## config.mk

```make
export PLATFORM = ihp-sg13g2
export DESIGN_NAME = lcd_text_writer
export DESIGN_NICKNAME = d
export VERILOG_FILES = /design/src/rtl/lcd_text_writer.sv
export SDC_FILE = /design/constraint.sdc
export NUM_CORES = 1
export LEC_CHECK = 0
export ABC_CLOCK_PERIOD_IN_PS = 2200
export BUFFER_PORTS_ARGS = -buffer_cell sg13g2_buf_4
export CAP_MARGIN = 15
export CORE_MARGIN = 20
export CORE_UTILIZATION = 62
export DETAILED_ROUTE_END_ITERATION = 8
export PLACE_DENSITY = 0.84
export SLEW_MARGIN = 5
export SYNTH_ARGS = -nofsm -noshare
export SYNTH_HDL_FRONTEND = slang
export SYNTH_SLANG_ARGS = --single-unit
```

## constraint.sdc

```tcl
create_clock -name CLK -period 2.2 [get_ports CLK]
set_input_delay 0.11 -clock CLK [delete_from_list [all_inputs] [get_ports CLK]]
set_output_delay 0.11 -clock CLK [all_outputs]
set_load 0.05 [all_outputs]
```

## src/rtl/lcd_text_writer.sv

```systemverilog
`default_nettype none
// ============================================================================
// Module      : lcd_text_writer
// Description : Character-buffered writer for a 2x16 HD44780-style text LCD.
//               Holds a 32-byte screen buffer that can be written at any time.
//               Powers up and initialises the panel, then refreshes both lines
//               from the buffer forever.
//               Optional macro LCD_SNAPSHOT_EN adds a shadow buffer. The live
//               buffer is copied into it at the start of every frame, so each
//               frame shows one coherent set of characters.
// Revision    : 1.0 - initial release
// ============================================================================
module lcd_text_writer #(
  parameter int PHASE_CYC      = 10,
  parameter int WAIT_CYC       = 100,
  parameter int POWERUP_CYC    = 15000,
  parameter int CLEAR_WAIT_CYC = 2000
) (
  input  logic       CLK,
  input  logic       RST,
  input  logic       WR_EN,
  input  logic [4:0] WR_ADDR,
  input  logic [7:0] WR_DATA,
  output logic       READY,
  output logic       FRAME_DONE,
  output logic       LCD_E,
  output logic       LCD_RS,
  output logic       LCD_RW,
  output logic [7:0] LCD_DATA
);

  // Byte slot: setup + E-high + hold phases, then the command execution wait.
  localparam int BYTE_LEN = 3 * PHASE_CYC + WAIT_CYC;
  localparam int CLR_LEN  = BYTE_LEN + CLEAR_WAIT_CYC;
  localparam int CNT_MAX  = (POWERUP_CYC > CLR_LEN) ? POWERUP_CYC : CLR_LEN;
  localparam int CNT_W    = $clog2(CNT_MAX + 1);

  localparam logic [CNT_W-1:0] PWR_LAST  = CNT_W'(POWERUP_CYC - 1);
  localparam logic [CNT_W-1:0] BYTE_LAST = CNT_W'(BYTE_LEN - 1);
  localparam logic [CNT_W-1:0] CLR_LAST  = CNT_W'(CLR_LEN - 1);
  localparam logic [CNT_W-1:0] E_FIRST   = CNT_W'(PHASE_CYC);
  localparam logic [CNT_W-1:0] E_LAST    = CNT_W'(2 * PHASE_CYC - 1);

  typedef enum logic [2:0] {
    S_PWR   = 3'd0,
    S_INIT  = 3'd1,
    S_ADDR1 = 3'd2,
    S_LINE1 = 3'd3,
    S_ADDR2 = 3'd4,
    S_LINE2 = 3'd5
  } state_t;

  state_t           state, state_nxt;
  logic [CNT_W-1:0] cnt, cnt_nxt, slot_last;
  logic [3:0]       idx, idx_nxt;
  logic             latch;
  logic             rs_nxt, e_nxt, done_nxt;
  logic [7:0]       data_nxt, line_byte;
  logic [4:0]       rd_addr;
  logic [7:0]       mem [32];

  assign LCD_RW = 1'b0;

  // Live screen buffer: reset to spaces, written whenever the strobe is high.
  always_ff @(posedge CLK) begin
    if (RST) begin
      for (int i = 0; i < 32; i++) mem[i] <= 8'h20;
    end else if (WR_EN) begin
      mem[WR_ADDR] <= WR_DATA;
    end
  end

`ifdef LCD_SNAPSHOT_EN
  logic [7:0] shadow [32];

  // Shadow copy taken on the edge that enters ADDR1; a write on that same edge
  // reaches only the live buffer (the copy sees the pre-write contents).
  always_ff @(posedge CLK) begin
    if (RST) begin
      for (int i = 0; i < 32; i++) shadow[i] <= 8'h20;
    end else if (latch && state_nxt == S_ADDR1) begin
      for (int i = 0; i < 32; i++) shadow[i] <= mem[i];
    end
  end
`endif

  // Sequencer next state, byte selection and strobe timing.
  always_comb begin
    state_nxt = state;
    cnt_nxt   = cnt + CNT_W'(1);
    idx_nxt   = idx;
    latch     = 1'b0;
    rs_nxt    = LCD_RS;
    data_nxt  = LCD_DATA;
    line_byte = 8'h00;
    rd_addr   = 5'd0;
    slot_last = (state == S_INIT && idx == 4'd3) ? CLR_LAST : BYTE_LAST;

    if (state == S_PWR) begin
      if (cnt == PWR_LAST) begin
        state_nxt = S_INIT;
        idx_nxt   = 4'd0;
        latch     = 1'b1;
      end
    end else if (cnt == slot_last) begin
      latch = 1'b1;
      case (state)
        S_INIT:  if (idx == 4'd3) state_nxt = S_ADDR1; else idx_nxt = idx + 4'd1;
        S_ADDR1: begin state_nxt = S_LINE1; idx_nxt = 4'd0; end
        S_LINE1: if (idx == 4'd15) state_nxt = S_ADDR2; else idx_nxt = idx + 4'd1;
        S_ADDR2: begin state_nxt = S_LINE2; idx_nxt = 4'd0; end
        S_LINE2: if (idx == 4'd15) state_nxt = S_ADDR1; else idx_nxt = idx + 4'd1;
        default: state_nxt = S_PWR;
      endcase
    end

    // Buffer read happens on the latch edge, so a same-edge write is not seen.
    rd_addr = {(state_nxt == S_LINE2), idx_nxt};
`ifdef LCD_SNAPSHOT_EN
    line_byte = shadow[rd_addr];
`else
    line_byte = mem[rd_addr];
`endif

    if (latch) begin
      cnt_nxt = '0;
      case (state_nxt)
        S_INIT: begin
          rs_nxt = 1'b0;
          case (idx_nxt[1:0])
            2'd0:    data_nxt = 8'h38;
            2'd1:    data_nxt = 8'h0C;
            2'd2:    data_nxt = 8'h06;
            default: data_nxt = 8'h01;
          endcase
        end
        S_ADDR1: begin rs_nxt = 1'b0; data_nxt = 8'h80;      end
        S_ADDR2: begin rs_nxt = 1'b0; data_nxt = 8'hC0;      end
        S_LINE1: begin rs_nxt = 1'b1; data_nxt = line_byte;  end
        S_LINE2: begin rs_nxt = 1'b1; data_nxt = line_byte;  end
        default: begin rs_nxt = 1'b0; data_nxt = 8'h00;      end
      endcase
    end

    e_nxt    = (state_nxt != S_PWR) && (cnt_nxt >= E_FIRST) && (cnt_nxt <= E_LAST);
    done_nxt = (state_nxt == S_LINE2) && (idx_nxt == 4'd15) && (cnt_nxt == BYTE_LAST);
  end

  // State, counters and registered LCD/status outputs.
  always_ff @(posedge CLK) begin
    if (RST) begin
      state      <= S_PWR;
      cnt        <= '0;
      idx        <= 4'd0;
      LCD_E      <= 1'b0;
      LCD_RS     <= 1'b0;
      LCD_DATA   <= 8'h00;
      READY      <= 1'b0;
      FRAME_DONE <= 1'b0;
    end else begin
      state      <= state_nxt;
      cnt        <= cnt_nxt;
      idx        <= idx_nxt;
      LCD_E      <= e_nxt;
      LCD_RS     <= rs_nxt;
      LCD_DATA   <= data_nxt;
      READY      <= READY | (state_nxt == S_ADDR1);
      FRAME_DONE <= done_nxt;
    end
  end

endmodule
`default_nettype wire

```

==> impl_metrics.tcl, run 1 <==
set metrics [dict create \
    worst_hold_path_type "in -> reg" \
    drive_gt1_frac 0.0871 \
    wl_um 63000 \
    cap_violations 0 \
    ant_nets 0 \
    violations "negative setup slack" \
    drv_fanout 0 \
    startpoint "cnt[10]" \
    cts_tree "built" \
    max_freq_ghz 0.443 \
    regArea_mm2 0.0142 \
    rsz0062_at_grt "yes" \
    tap_cells 0 \
    crit_type "reg -> reg" \
    period_minus_slack_ns 2.26 \
    routed.top_layer "Metal5" \
    cts.htree.levels 3 \
    dp.cells 2076 \
    slowest_delay_ns 0.21 \
    drcViolationCount 0 \
    ys_seq_elements 289 \
    ys_seq_area_frac 0.498 \
    final_core_util 0.769 \
    status "finished, violations left" \
    cp_data_arrival_time_ns 2.43 \
    synth_cell_types 40 \
    metal3_length_um 26100 \
    rows 55 \
    start_kind "register" \
    root_buffer "buf_8" \
    finalHoldViolations 0 \
    die_area_mm2 0.0646 \
    metal2_length_um 31400 \
    synthCells 1684 \
    vias 13900 \
    yosys_warnings 1 \
    syn-cell-area_mm2 0.0284 \
    irDropWorstVdd_v 0.0110 \
    fin_ws_ns -0.0564 \
    dr_wl_metal4_um 5260 \
    dp_worst_setup_slack_ns -0.118 \
    critPathMaxFanout 8 \
    worst_pin_slew_ns 0.689 \
    final_cells 2170 \
    gp_congestion 0.497 \
    crit_top_cell "mux2_1" \
    fin_crit_sh 1.03 \
    nets 2183 \
    leakagePower_uw 0.881 \
    track_usage 0.123 \
    r2r-start "cnt[10]" \
    fin_hold_ws_ns 0.0610 \
    first_pass_iters 7 \
    die_w_um 254 \
    skew_ns 0.00670 \
    drtIter0Drc 1059 \
    io_pins 29 \
    numCtsBuffers 46 \
    crit_required_ns 2.38 \
    design.core.area_mm2 0.0444 \
    vias_per_cell 6.39 \
    insertion_delay_ns 0.31 \
    relSlewSlack 0.725 \
    final-setup-viol-count 6 \
    antenna_found_initial 0 \
    multiInputGateArea_mm2 0.0125 \
    area_delta_synth_final_pct 20.0 \
    path_cells "nor3_2 > nand4_1 > nor3_2 > a221oi_1 > buf_2 > buf_1 > nor2_2 > buf_8 > buf_2 > mux2_1 > mux2_1 > mux2_1 > a22oi_1 > a21oi_1" \
    cp_slowest_cell "mux2_1" \
    routedWlPerCell_um 29.0 \
    dieHeight_um 254 \
    cts_buffer_depth 3 \
    grt_max_degree 9 \
    grt_pass1_wl_um 93600 \
    pwr_density_cell_mw_per_mm2 353 \
    num-fill-cells 1752 \
    initial_core_util 0.640 \
    dp_hpwl_um 46500 \
    hp-start "WR_DATA[5]" \
    grt_overflow 0 \
    syn_avg_cell_area_um2 16.9 \
    grt_pass1_vias 13200 \
    path_clk_slew_ns 0.03 \
    num_antenna_cells 0 \
    final_max_slew_viol_count 0 \
    clock-sinks 289 \
    finalPower_uw 12000 \
    io_buffers 27 \
    cp-end-kind "register" \
]
[power breakdown]
| group | switching, µW | total, µW | internal [µW] |
|---|---|---|---|
| Sequential | 20.2 | 7110 | 7090 |
| Clock | 1580 | 4580 | 3000 |
| Combinational | 263 | 363 | 99.6 |
[worst paths after layout]
| check | to | slack (ns) | cells after the start |
|---|---|---|---|
| worst max register to register | LCD_DATA[4] | -0.06 | 14 |
| worst max-delay path | LCD_DATA[4] | -0.06 | 14 |
| worst min-delay path | mem[19][5] | 0.06 | 3 |
| worst min register to register | mem[15][4] | 0.30 | 2 |
[cells by family after synthesis]
family	after synthesis	synth area share
buffers and inverters	189	0.0663
XOR/XNOR	15	0.00766
multiplexers	133	0.109
AND/OR/NAND/NOR	727	0.210
AO/OA/AOI/OAI	329	0.109
flip-flops	289	0.498
other	2	0.000510
[registers in the layout, indices dropped and copies added, names as in the netlist]
name        count
LCD_RS          1
LCD_E           1
state           3
idx             4
LCD_DATA        8
mem           256
READY           1
FRAME_DONE      1
cnt            14
[synth_stat cells (all sizes together)]
library cell / instances / area, µm²
a21o: 6 / 76.2
a21oi: 73 / 668
a221oi: 11 / 160
a22oi: 11 / 119
and2: 15 / 136
and3: 4 / 50.8
and4: 12 / 174
buf: 171 / 1790
dfrbpq: 289 / 14200
inv: 18 / 98.0
mux2: 99 / 1800
mux4: 34 / 1300
nand2: 438 / 3190
nand2b: 15 / 142
nand3: 29 / 263
nand3b: 5 / 63.5
nand4: 16 / 174
nor2: 73 / 541
nor2b: 43 / 390
nor3: 46 / 468
nor4: 16 / 218
o21ai: 228 / 2070
or2: 6 / 54.4
or3: 5 / 63.5
or4: 4 / 58.1
tiehi: 1 / 7.26
tielo: 1 / 7.26
xnor2: 8 / 116
xor2: 7 / 102
[routing by layer]
metal,vias up,GRT usage
Metal5,-,0
Metal4,21,0.00743
Metal3,768,0.187
Metal2,6405,0.311
Metal1,6670,-
[layout by cell type, fill, tap and decap left out, types with 39 or more instances in the layout]
master / n
nor2_1: 64
tiehi: 289
nor3_1: 39
a21oi_1: 66
dfrbpq_1: 282
nand2_1: 435
buf_1: 220
nor2b_1: 42
mux2_1: 97
buf_16: 43
o21ai_1: 228
[timing repair]
| item | CTS | global route |
|---|---|---|
| endpoints found under the setup margin | 8 | 10 |
| endpoints found under the hold margin | 19 | 0 |
| pin swaps | 10 | 33 |
| hold buffers | 7 | 0 |
| gates resized for setup | 12 | 47 |
| setup buffers | 11 | 26 |
[critical path, delay by kind of cell, from the launching register on]
| family | cells | cell delay [ns] |
|---|---|---|
| and+or+nand+nor | 4 | 0.60 |
| AOI/OAI and AO/OA | 3 | 0.37 |
| buffers and inverters | 4 | 0.48 |
| DFF | 1 | 0.20 |
| muxes | 3 | 0.47 |
[final cells by class]
type | count | share of cell area
inverters | 18 | 0.00292
clock buffers | 50 | 0.0607
clock inverters | 1 | 0.000159
flip-flops and latches | 289 | 0.415
tie cells | 290 | 0.0617
multi-input cells | 1204 | 0.366
repair buffers | 318 | 0.0937
[through the flow]
step	setup TNS [ns]	cell area (µm²)
floorplan	0	30500
CTS	0	33600
finish	-0.229	34100
global placement	-0.0113	31300
detailed placement	-0.329	31300
global route	-0.843	34100
Power figures use the tool's default switching activity.
==> inputs of run 2 (changes only) <==
ABC_CLOCK_PERIOD_IN_PS = 2800   (was 2200)
clock period = 2.8 ns   (was 2.2 ns; I/O delays follow)
==> run 2 against run 1 <==
The run now ends clean. Setup slack improved by 0.26 ns. Sequential power decreased by 21%. Critical endpoint unchanged. Flip-flop and latch count unchanged.
==> impl_metrics.tcl, run 2 (synthesized netlist as in run 1, its figures left out) <==
set metrics [dict create \
    drtIter0Drc 1103 \
    critPathMaxFanout 7 \
    grt_max_degree 9 \
    area_delta_synth_final_pct 15.4 \
    initial_core_util 0.640 \
    final-setup-viol-count 0 \
    grt_overflow 0 \
    vias 13400 \
    die_w_um 254 \
    drv_fanout 0 \
    cap_violations 0 \
    drive_gt1_frac 0.0537 \
    drcViolationCount 0 \
    design.core.area_mm2 0.0444 \
    holdPathEnd "mem[13][0]" \
    tap_cells 0 \
    final_cells 2085 \
    dp.cells 2029 \
    first_pass_iters 7 \
    antenna_found_initial 0 \
    fin_hold_ws_ns 0.0342 \
    r2r_cells 12 \
    finalPower_uw 9450 \
    power_frac_clock 0.380 \
    crit_type "reg -> reg" \
    p_int_uw 7990 \
    irDropWorstVdd_v 0.00757 \
    ant_nets 0 \
    sequentialPowerShare 0.591 \
    io_pins 29 \
    status "complete, no violations" \
    pwr_density_cell_mw_per_mm2 288 \
    whs_path_depth 3 \
    worst_hold_path_type "in -> reg" \
    worst_pin_slew_ns 0.648 \
    num-fill-cells 1857 \
    fin_crit_sh 0.929 \
    tns_ns 0 \
    hp-start "WR_DATA[0]" \
    relSlewSlack 0.742 \
    io_buffers 27 \
    leakagePower_uw 0.929 \
    crit_required_ns 2.98 \
    reg2reg_to "LCD_DATA[4]" \
    cp-end-kind "register" \
    placed_area_mm2 0.0307 \
    cts_buffer_depth 3 \
    period_minus_slack_ns 2.60 \
    grt_pass1_vias 13100 \
    switching_power_uw 1450 \
    r2r-start "state[0]" \
    path_clk_slew_ns 0.03 \
    cts_resized 0 \
    metal2_length_um 30500 \
    rrSetupSlack_ns 0.20 \
    cts.htree.levels 3 \
    final_common_cell "nand2_1" \
    vias_per_cell 6.43 \
    track_usage 0.122 \
    metal3_length_um 25700 \
    cts_tree "built" \
    numCtsBuffers 46 \
    gp_congestion 0.498 \
    rsz0062_at_grt "no" \
    largest_register_ffs 256 \
    final_max_slew_viol_count 0 \
    wl_um 60700 \
    start_kind "register" \
    nets 2098 \
    insertion_delay_ns 0.31 \
    max_freq_ghz 0.384 \
    dp_hpwl_um 45600 \
    reg_top3 "mem: 256 flops, cnt: 14 flops, LCD_DATA: 8 flops" \
    pwr-share-comb 0.028 \
    root_buffer "buf_8" \
    skew_ns 0.0112 \
    regMostFlops "mem" \
    routedWlPerCell_um 29.1 \
    die_area_mm2 0.0646 \
    layout_common_cells "nand2_1, dfrbpq_1, tiehi, o21ai_1, buf_1" \
    cp_data_arrival_time_ns 2.78 \
    rows 55 \
    num_antenna_cells 0 \
    clock-sinks 289 \
    swShare 0.154 \
    grt_pass1_wl_um 92900 \
    design_area_mm2 0.0328 \
    finalHoldViolations 0 \
    dr_wl_metal4_um 4460 \
    dieHeight_um 254 \
]
-- run 2: timing repair --
action	4_1_cts	5_1_grt
hold buffers	5	0
endpoints found under the setup margin	0	0
setup buffers	0	0
hold endpoints to repair	7	0
-- run 2: critical path: stages, from the launching register on --
cell and delay (ns):
dfrbpq_1 0.24, nand3_1 0.26, nor2_2 0.15, mux2_1 0.28
nor3_2 0.23, or2_1 0.26, buf_4 0.19, buf_2 0.19
mux4_1 0.30, nand4_1 0.07, nand2_1 0.08, nor4_2 0.15
a21oi_1 0.08
-- run 2: worst max path at each step --
stage          startpoint           to
6_report         state[0]  LCD_DATA[4]
5_1_grt          state[0]  LCD_DATA[6]
4_1_cts            idx[0]  LCD_DATA[4]
3_5_place_dp       idx[0]  LCD_DATA[4]
3_3_place_gp     state[1]  LCD_DATA[7]
2_1_floorplan      idx[2]  LCD_DATA[3]
-- run 2: stage by stage --
step,util,setup slack [ns]
after global routing,0.739,0.0158
after detailed placement,0.690,0.275
after global placement,0.690,0.398
after floorplan,-,0.764
final,0.739,0.199
after CTS,0.739,0.233
-- run 2: routing by layer --
layer | global-route usage | part of all wire | vias up
Metal5 | 0 | 0.0012 | -
Metal4 | 0.00649 | 0.073 | 13
Metal3 | 0.184 | 0.42 | 667
Metal2 | 0.311 | 0.50 | 6240
Metal1 | - | - | 6496
-- run 2: area by class of cell --
type,instances,area [µm²],area share
Clock inverter,1,5.44,0.000166
Tie cell,290,2100,0.0641
Clock buffer,50,2070,0.0631
Timing Repair Buffer,233,1990,0.0607
Multi-Input combinational cell,1204,12400,0.377
Inverter,18,98.0,0.00299
Sequential cell,289,14200,0.431
-- run 2: power by group through the flow --
| stage | Sequential (µW) | Combinational, µW | Clock, µW |
|---|---|---|---|
| final | 5590 | 267 | 3590 |
| after global placement | 5630 | 241 | 0 |
| after floorplan | 5620 | 175 | 0 |
| after CTS | 5580 | 253 | 3590 |
| after detailed placement | 5630 | 245 | 0 |
| after global routing | 5590 | 294 | 3730 |
==> inputs of run 3 (changes only) <==
BUFFER_PORTS_ARGS = not set   (was -buffer_cell sg13g2_buf_4)
DONT_BUFFER_PORTS = 1   (was not set)
PLACE_DENSITY = 0.83   (was 0.84)
==> run 3 against run 2 <==
The run now ends with negative hold slack unresolved. Largest cell class unchanged. Utilization fell by 0.81 points. Count of clock-buffer cells in the layout stayed put. Critical path type unchanged. Highest routed layer unchanged. Power is 0.24% lower.
==> impl_metrics.tcl, run 3 (synthesized netlist as in run 1, its figures left out) <==
set metrics [dict create \
    r2r-start "idx[0]" \
    final-setup-viol-count 0 \
    endpoint "LCD_DATA[7]" \
    final_max_slew_viol_count 0 \
    cap_violations 0 \
    die_area_mm2 0.0646 \
    cts_buffer_depth 3 \
    skew_ns 0.00517 \
    cp_data_arrival_time_ns 2.80 \
    final_common_cell "nand2_1" \
    routedWlPerCell_um 30.5 \
    first_pass_iters 5 \
    period_minus_slack_ns 2.62 \
    final_cells 2053 \
    num-fill-cells 1899 \
    grt_pass1_vias 12800 \
    metal3_length_um 27000 \
    die_w_um 254 \
    dp_hpwl_um 42700 \
    tap_cells 0 \
    start_kind "register" \
    initial_core_util 0.640 \
    max_freq_ghz 0.382 \
    crit_type "reg -> reg" \
    rrSetupSlack_ns 0.18 \
    critPathMaxFanout 8 \
    gp_congestion 0.480 \
    tns_ns 0 \
    rsz0062_at_grt "no" \
    metal2_length_um 31100 \
    dp.cells 1954 \
    numCtsBuffers 46 \
    dieHeight_um 254 \
    fin_crit_sh 0.935 \
    design.core.area_mm2 0.0444 \
    grt_overflow 0 \
    root_buffer "buf_8" \
    reg2reg_to "LCD_DATA[7]" \
    crit_required_ns 2.98 \
    antenna_found_initial 2 \
    area_delta_synth_final_pct 14.1 \
    worst_hold_path_type "in -> reg" \
    ant_nets 0 \
    startpoint "idx[0]" \
    fin_hold_ws_ns -0.0781 \
    worst_pin_slew_ns 0.670 \
    grt_pass1_wl_um 92300 \
    clock-sinks 289 \
    status "finished, violations left" \
    finalHoldViolations 30 \
    drv_fanout 0 \
    io_buffers 0 \
    track_usage 0.122 \
    path_clk_slew_ns 0.03 \
    layout_common_cells "nand2_1, dfrbpq_1, tiehi, o21ai_1, buf_1" \
    drive_gt1_frac 0.0390 \
    drcViolationCount 0 \
    r2r_cells 11 \
    cts.htree.levels 3 \
    relSlewSlack 0.733 \
    vias_per_cell 6.54 \
    rows 55 \
    wl_um 62700 \
    cts_tree "built" \
    violations "negative hold slack" \
    dr_wl_metal4_um 4550 \
    irDropWorstVdd_v 0.0121 \
    largest_register_ffs 256 \
    regMostFlops "mem" \
    vias 13400 \
    reg_top3 "mem: 256 flops, cnt: 14 flops, LCD_DATA: 8 flops" \
    final_core_util 0.731 \
    insertion_delay_ns 0.30 \
    nets 2064 \
    grt_max_degree 90 \
    cp-end-kind "register" \
    drtIter0Drc 976 \
    finalPower_uw 9420 \
    leakagePower_uw 0.946 \
    cts_setup_buffers 0 \
    pwr_density_cell_mw_per_mm2 290 \
    io_pins 29 \
]
-- run 3: per-stage QoR --
stage          setup slack (ns)  instance area (µm²)
2_1_floorplan             0.764                30500
3_3_place_gp              0.362                29900
3_5_place_dp              0.289                29900
4_1_cts                   0.268                32200
5_1_grt                 0.00517                32500
6_report                  0.183                32500
-- run 3: critical path, stage by stage, from the launching register on --
cell,delay [ns]
dfrbpq_1,0.24
nand3_1,0.24
nor2_2,0.13
mux2_1,0.26
nor2_2,0.16
a22oi_1,0.32
buf_2,0.24
nor2_1,0.27
nand3_1,0.17
and4_1,0.15
nor4_2,0.21
a21oi_1,0.10
-- run 3: what timing repair did --
| item | CTS | global route |
|---|---|---|
| hold endpoints to repair | 200 | 0 |
| resized for setup | 0 | 0 |
| hold buffers | 15 | 0 |
-- run 3: final cells by class --
cell class / count / area [µm²] / share of cell area
repair buffers: 199 / 1620 / 0.0499
diodes: 2 / 10.9 / 0.000335
clock inverters: 1 / 5.44 / 0.000168
multi-input cells: 1204 / 12400 / 0.382
clock buffers: 50 / 2070 / 0.0638
inverters: 18 / 98.0 / 0.00302
tie cells: 290 / 2100 / 0.0649
flip-flops and latches: 289 / 14200 / 0.436
-- run 3: power breakdown --
| group | total (µW) | switching (µW) | internal, µW |
|---|---|---|---|
| Sequential | 5590 | 18.2 | 5570 |
| Combinational | 249 | 188 | 61.0 |
| Clock | 3590 | 1230 | 2360 |
-- run 3: layer usage --
| metal | global-route usage | share of wire |
|---|---|---|
| Metal5 | 0 | 0.00056 |
| Metal4 | 0.00395 | 0.073 |
| Metal3 | 0.186 | 0.43 |
| Metal2 | 0.312 | 0.50 |
-- run 3: how the worst min path moves through the flow --
| stage | startpoint | end | slack, ns | cells past startpoint |
|---|---|---|---|---|
| floorplan | mem[0][1] | mem[0][1] | 0.27 | 2 |
| global route | WR_ADDR[4] | mem[0][5] | 0.005 | 2 |
| global placement | WR_DATA[6] | mem[15][6] | 0.25 | 2 |
| detailed placement | WR_DATA[6] | mem[13][6] | 0.26 | 2 |
| CTS | WR_ADDR[2] | mem[0][5] | 0.0007 | 2 |
| finish | RST | state[1] | -0.08 | 1 |
